File: config.mk
export PLATFORM = asap7
export DESIGN_NAME = booth_wallace
export DESIGN_NICKNAME = d
export VERILOG_FILES = /design/src/rtl/booth_wallace.sv
export SDC_FILE = /design/constraint.sdc
export NUM_CORES = 2
export LEC_CHECK = 0
export BUFFER_PORTS_ARGS = -buffer_cell BUFx4_ASAP7_75t_R
export CORE_MARGIN = 1.2
export CORE_UTILIZATION = 64
export CORNER = BC
export DETAILED_ROUTE_END_ITERATION = 7
export PLACE_DENSITY = 0.92
export SYNTH_ARGS = -nofsm -noshare
export SYNTH_HDL_FRONTEND = slang
export SYNTH_SLANG_ARGS = --single-unit
File: constraint.sdc
# times in ps, capacitances in fF
create_clock -name clk -period 772 [get_ports clk]
set_input_delay 77.2 -clock clk [delete_from_list [all_inputs] [get_ports clk]]
set_output_delay 77.2 -clock clk [all_outputs]
set_load 1 [all_outputs]
File: src/rtl/booth_wallace.sv
// Two-stage radix-4 Booth / Wallace-tree multiplier front end. It produces the
// sum and carry rows for a downstream 66-bit adder.
module booth_wallace (
  input  logic        clk,
  input  logic        rst_n,
  input  logic        in_valid,
  output logic        in_ready,
  input  logic [31:0] in_a,
  input  logic [31:0] in_b,
  input  logic        in_a_signed,
  input  logic        in_b_signed,
  input  logic [4:0]  in_tag,
  input  logic        flush,
  output logic        out_valid,
  input  logic        out_ready,
  output logic [65:0] out_sum,
  output logic [65:0] out_carry,
  output logic [4:0]  out_tag
);

  logic        s1_valid_r;
  logic [32:0] s1_a_r;
  logic [32:0] s1_b_r;
  logic [4:0]  s1_tag_r;
  logic        s2_valid_r;
  logic [65:0] s2_sum_r;
  logic [65:0] s2_carry_r;
  logic [4:0]  s2_tag_r;

  logic        s1_advance_s;
  logic        take_s;
  logic [65:0] tree_sum_s;
  logic [65:0] tree_carry_s;

  logic [34:0] bx_s;
  logic [65:0] a66_s;
  logic [2:0]  trip_s;
  logic [65:0] mag_s;
  logic        neg_s;
  logic [65:0] maj_s;
  logic [65:0] rows_s [0:17];
  logic [65:0] nxt_s  [0:17];
  int          n_s;

  assign s1_advance_s = s1_valid_r & (~s2_valid_r | out_ready);
  assign in_ready     = rst_n & ~flush & (~s1_valid_r | s1_advance_s);
  assign take_s       = in_valid & in_ready;

  assign out_valid = s2_valid_r;
  assign out_sum   = s2_sum_r;
  assign out_carry = s2_carry_r;
  assign out_tag   = s2_tag_r;

  // Stage 1: capture the extended operands and tag
  always_ff @(posedge clk) begin
    if (!rst_n) begin
      s1_valid_r <= 1'b0;
      s1_a_r     <= 33'd0;
      s1_b_r     <= 33'd0;
      s1_tag_r   <= 5'd0;
    end else if (flush) begin
      s1_valid_r <= 1'b0;
    end else if (take_s) begin
      s1_valid_r <= 1'b1;
      s1_a_r     <= {in_a_signed & in_a[31], in_a};
      s1_b_r     <= {in_b_signed & in_b[31], in_b};
      s1_tag_r   <= in_tag;
    end else if (s1_advance_s) begin
      s1_valid_r <= 1'b0;
    end
  end

  // Booth recoding of the multiplier and 3:2 reduction of all rows down to two
  always_comb begin
    bx_s   = {s1_b_r[32], s1_b_r, 1'b0};
    a66_s  = {{33{s1_a_r[32]}}, s1_a_r};
    trip_s = 3'd0;
    mag_s  = 66'd0;
    neg_s  = 1'b0;
    maj_s  = 66'd0;
    n_s    = 18;
    for (int r = 0; r < 18; r++) begin
      rows_s[r] = 66'd0;
      nxt_s[r]  = 66'd0;
    end
    // Row 17 collects the +1 of every negated partial product at weight 2i
    for (int i = 0; i < 17; i++) begin
      trip_s = bx_s[2*i +: 3];
      neg_s  = trip_s[2] & ~(trip_s[1] & trip_s[0]);
      case (trip_s)
        3'b001, 3'b010, 3'b101, 3'b110: mag_s = a66_s;
        3'b011, 3'b100:                 mag_s = {a66_s[64:0], 1'b0};
        default:                        mag_s = 66'd0;
      endcase
      rows_s[i]       = (neg_s ? ~mag_s : mag_s) << (2*i);
      rows_s[17][2*i] = neg_s;
    end
    // Six carry-save levels: 18 -> 12 -> 8 -> 6 -> 4 -> 3 -> 2 rows
    for (int l = 0; l < 6; l++) begin
      for (int r = 0; r < 18; r++) begin
        nxt_s[r] = 66'd0;
      end
      for (int g = 0; g < 6; g++) begin
        if (3*g + 2 < n_s) begin
          maj_s = (rows_s[3*g] & rows_s[3*g+1]) | (rows_s[3*g] & rows_s[3*g+2]) |
                  (rows_s[3*g+1] & rows_s[3*g+2]);
          nxt_s[2*g]   = rows_s[3*g] ^ rows_s[3*g+1] ^ rows_s[3*g+2];
          nxt_s[2*g+1] = {maj_s[64:0], 1'b0};
        end else if (3*g + 1 < n_s) begin
          nxt_s[2*g]   = rows_s[3*g];
          nxt_s[2*g+1] = rows_s[3*g+1];
        end else if (3*g < n_s) begin
          nxt_s[2*g]   = rows_s[3*g];
        end else begin
          nxt_s[2*g]   = 66'd0;
        end
      end
      n_s = (n_s / 3) * 2 + (n_s % 3);
      for (int r = 0; r < 18; r++) begin
        rows_s[r] = nxt_s[r];
      end
    end
    tree_sum_s   = rows_s[0];
    tree_carry_s = rows_s[1];
  end

  // Stage 2: output registers, held while the consumer stalls
  always_ff @(posedge clk) begin
    if (!rst_n) begin
      s2_valid_r <= 1'b0;
      s2_sum_r   <= 66'd0;
      s2_carry_r <= 66'd0;
      s2_tag_r   <= 5'd0;
    end else if (flush) begin
      s2_valid_r <= 1'b0;
    end else if (s1_advance_s) begin
      s2_valid_r <= 1'b1;
      s2_sum_r   <= tree_sum_s;
      s2_carry_r <= tree_carry_s;
      s2_tag_r   <= s1_tag_r;
    end else if (out_ready) begin
      s2_valid_r <= 1'b0;
    end
  end

endmodule
==> impl_metrics.toml <==
[clock_tree]
htree_num_levels = 1
clk_pin_slew_ps = 14
post-cts-setup-buffers = 0
clock_latency_ps = 70
clkSinkCount = 205
cts-buffers-inserted = 14
root_buffer = "BUFx8"
holdBufCountCts = 0
cts_tree = "done"
clk_path_buf_depth = 3
cts-resized-gates = 0

[outcome]
status = "finished, final reports clean"

[setup_path]
r2r_start = "s1_b_r[7]"
r2r_slack_ps = 111
cp_cell_sequence = "BUFx3, NOR2x1, NAND2x1, NOR2x1, AO221x1, FAx1, INVx1, FAx1, INVx1, FAx1, FAx1, FAx1, FAx1, OA211x2"
cp_slowest_cell = "NAND2x1"
rr_worst_depth = 14
worst_path_most_repeated_cell = "FAx1"
critPathCaptureType = "flip-flop"
start_kind = "flip-flop"
r2r-end = "out_sum[36]"
critical_path.max_stage_delay_ps = 84
crit_type = "reg2reg"
cp.required_ps = 828
cp.arrival_ps = 717
cp_max_fo = 38

[power]
p_total_w = 0.003396
ir_drop_mv = 2.933
leakage_nw = 411.1
p_per_area_nw_per_um2 = 6070

[synth]
ys_types = 43
yosysMostFrequentCell = "INVx1"
ys_seq_area_share_pct = 10.83
synth_seq_cells = 205
syn_avg_cell_area_um2 = 0.1213
yosysWarningCount = 1
ys.flop_type = "DFFHQNx1"
yosys-top-cells-count = "INVx1, XOR2x2, FAx1"
synth_area_leaders = "FAx1, XOR2x2, DFFHQNx1"
synth_top_area_share_pct = 19.97
yosysTopAreaCell = "FAx1"
syn_area_um2 = 552.0
synthArstFlopShare_pct = 0
synthCells = 4551

[place]
dp_hpwl_um = 11100
io_buffers = 209
dp_cells = 4616
gp_congestion = 0.6734

[finish]
final_util_pct = 65.44
final_nets = 4977
area_delta_synth_final_pct = 1.366
fill_cells = 3773
antennaDiodeCount = 0
finalNonFillerCells = 4640
drive_gt1_share_pct = 34.70

[routing]
ant_nets = 0
viasPerCell = 9.218
wire_per_inst_um = 3.256
drt-total-wl_um = 15110
drt_iter0_markers = 1622
drcViolationCount = 0
drtPass1Iterations = 7
vias = 42770

[floorplanning]
num_rows = 108
die_y_um = 31.77
core_area_um2 = 855.0
io_pins = 215
start_util_pct = 64.56
die_w_um = 31.77
die-area_um2 = 1009

[hold_path]
holdPathEnd = "out_valid"
hp-class = "in2reg"
hold_start = "flush"
whs_path_depth = 2

[job]
max_cap_violations = 0

[global_route]
gr-max-usage-layer = "M3"
globalRouteOverflowTotal = 0
grt_pass1_vias = 37980
grt_first_pass_wirelength_um = 22310
grt_use_m2_pct = 35.76
grt_max_degree = 132
global_route.usage.m4_pct = 7.193
m3_usage_pct = 37.22
grt.total_usage_pct = 17.60

[sta]
clock_skew_ps = 7.453
worstMarginPinSlew_ps = 238.1
setup_viol_count_final = 0
finalHoldWorstSlack_ps = 23.42
fin_crit_sh_pct = 85.61
grt_setup_unrepaired = "no"
tns_ps = 0
fin_crit_ps = 660.9
relSlewSlack_pct = 25.61
finalHoldViolations = 0
fmax_mhz = 1513
drv_slew = 0
## per-layer routing
metal / wire length, um / part of all wire, %
M2: 3544 / 23
M3: 7537 / 50
M4: 3054 / 20
M5: 906 / 6.0
M6: 48 / 0.32
M7: 17 / 0.11
## worst max-delay path by stage
stage,startpoint,to,slack [ps],cells past startpoint
after floorplan,s1_b_r[13],out_sum[63],110,17
after global placement,s1_b_r[7],out_sum[36],120,14
after detailed placement,s1_b_r[7],out_sum[36],120,14
after CTS,s1_b_r[7],out_sum[36],124,14
after global routing,s1_b_r[7],out_sum[36],97,14
final,s1_b_r[7],out_sum[36],111,14
## metrics by stage
| stage | cell area, um2 | setup slack (ps) |
|---|---|---|
| floorplan | 552.2 | 110.3 |
| global placement | 552.6 | 120.0 |
| detailed placement | 552.6 | 119.8 |
| CTS | 559.6 | 124.3 |
| global route | 559.6 | 96.68 |
| finish | 559.6 | 111.1 |
## where the power goes
part | total [W] | switching (W) | internal, W
clock network | 0.000408 | 0.000172 | 0.000236
logic | 0.00253 | 0.00143 | 0.00110
registers | 0.000462 | 0.0000341 | 0.000428
total | 0.00340 | 0.00163 | 0.00176
## worst max-delay path: cells and delay by family, from the launching register on
family	cells	cell delay (ps)
AO/OA/AOI/OAI	2	58
adder cells (fa/ha/maj)	6	307
buffers and inverters	3	67
flip-flops	1	40
AND/OR/NAND/NOR	3	168
## final cells by class
cell class | count | area, um2 | area share [%]
inverters | 734 | 32.24 | 5.761
well taps | 271 | 7.902 | 1.412
tie cells | 5 | 0.2187 | 0.03908
flip-flops and latches | 205 | 59.89 | 10.70
repair buffers | 307 | 30.66 | 5.480
clock inverters | 3 | 0.6415 | 0.1146
clock buffers | 21 | 6.269 | 1.120
multi-input cells | 3094 | 421.7 | 75.37
## logic make-up after synthesis
kind of cell / after synthesis / synth area share, %
compound gates: 1159 / 25.38
xor+xnor: 656 / 19.10
fa+ha+maj: 544 / 20.06
buf+inv: 1251 / 12.80
flops: 205 / 10.83
other cells: 1 / 0.007924
simple gates: 735 / 11.82
## state kept, by name, summed over array words and instances (netlist names)
signal	cells
out_sum	66
out_carry	61
s1_a_r	33
s1_b_r	33
out_tag	5
s1_tag_r	5
out_valid	1
s1_valid_r	1
## layout by cell type (no fill, tap or decap), drive strengths merged, types with 5 or more instances in the layout
cell type and count:
AND2 61, AND3 240, AND4 6, AO21 221
AO221 309, AOI21 11, AOI22 180, BUF 328
DFFHQN 205, FA 540, INV 736, NAND2 133
NOR2 167, OA21 223, OA211 195, OAI21 14
OR2 39, OR3 77, OR4 6, TIELO 5
XNOR2 84, XOR2 572
Power figures use the tool's default switching activity.
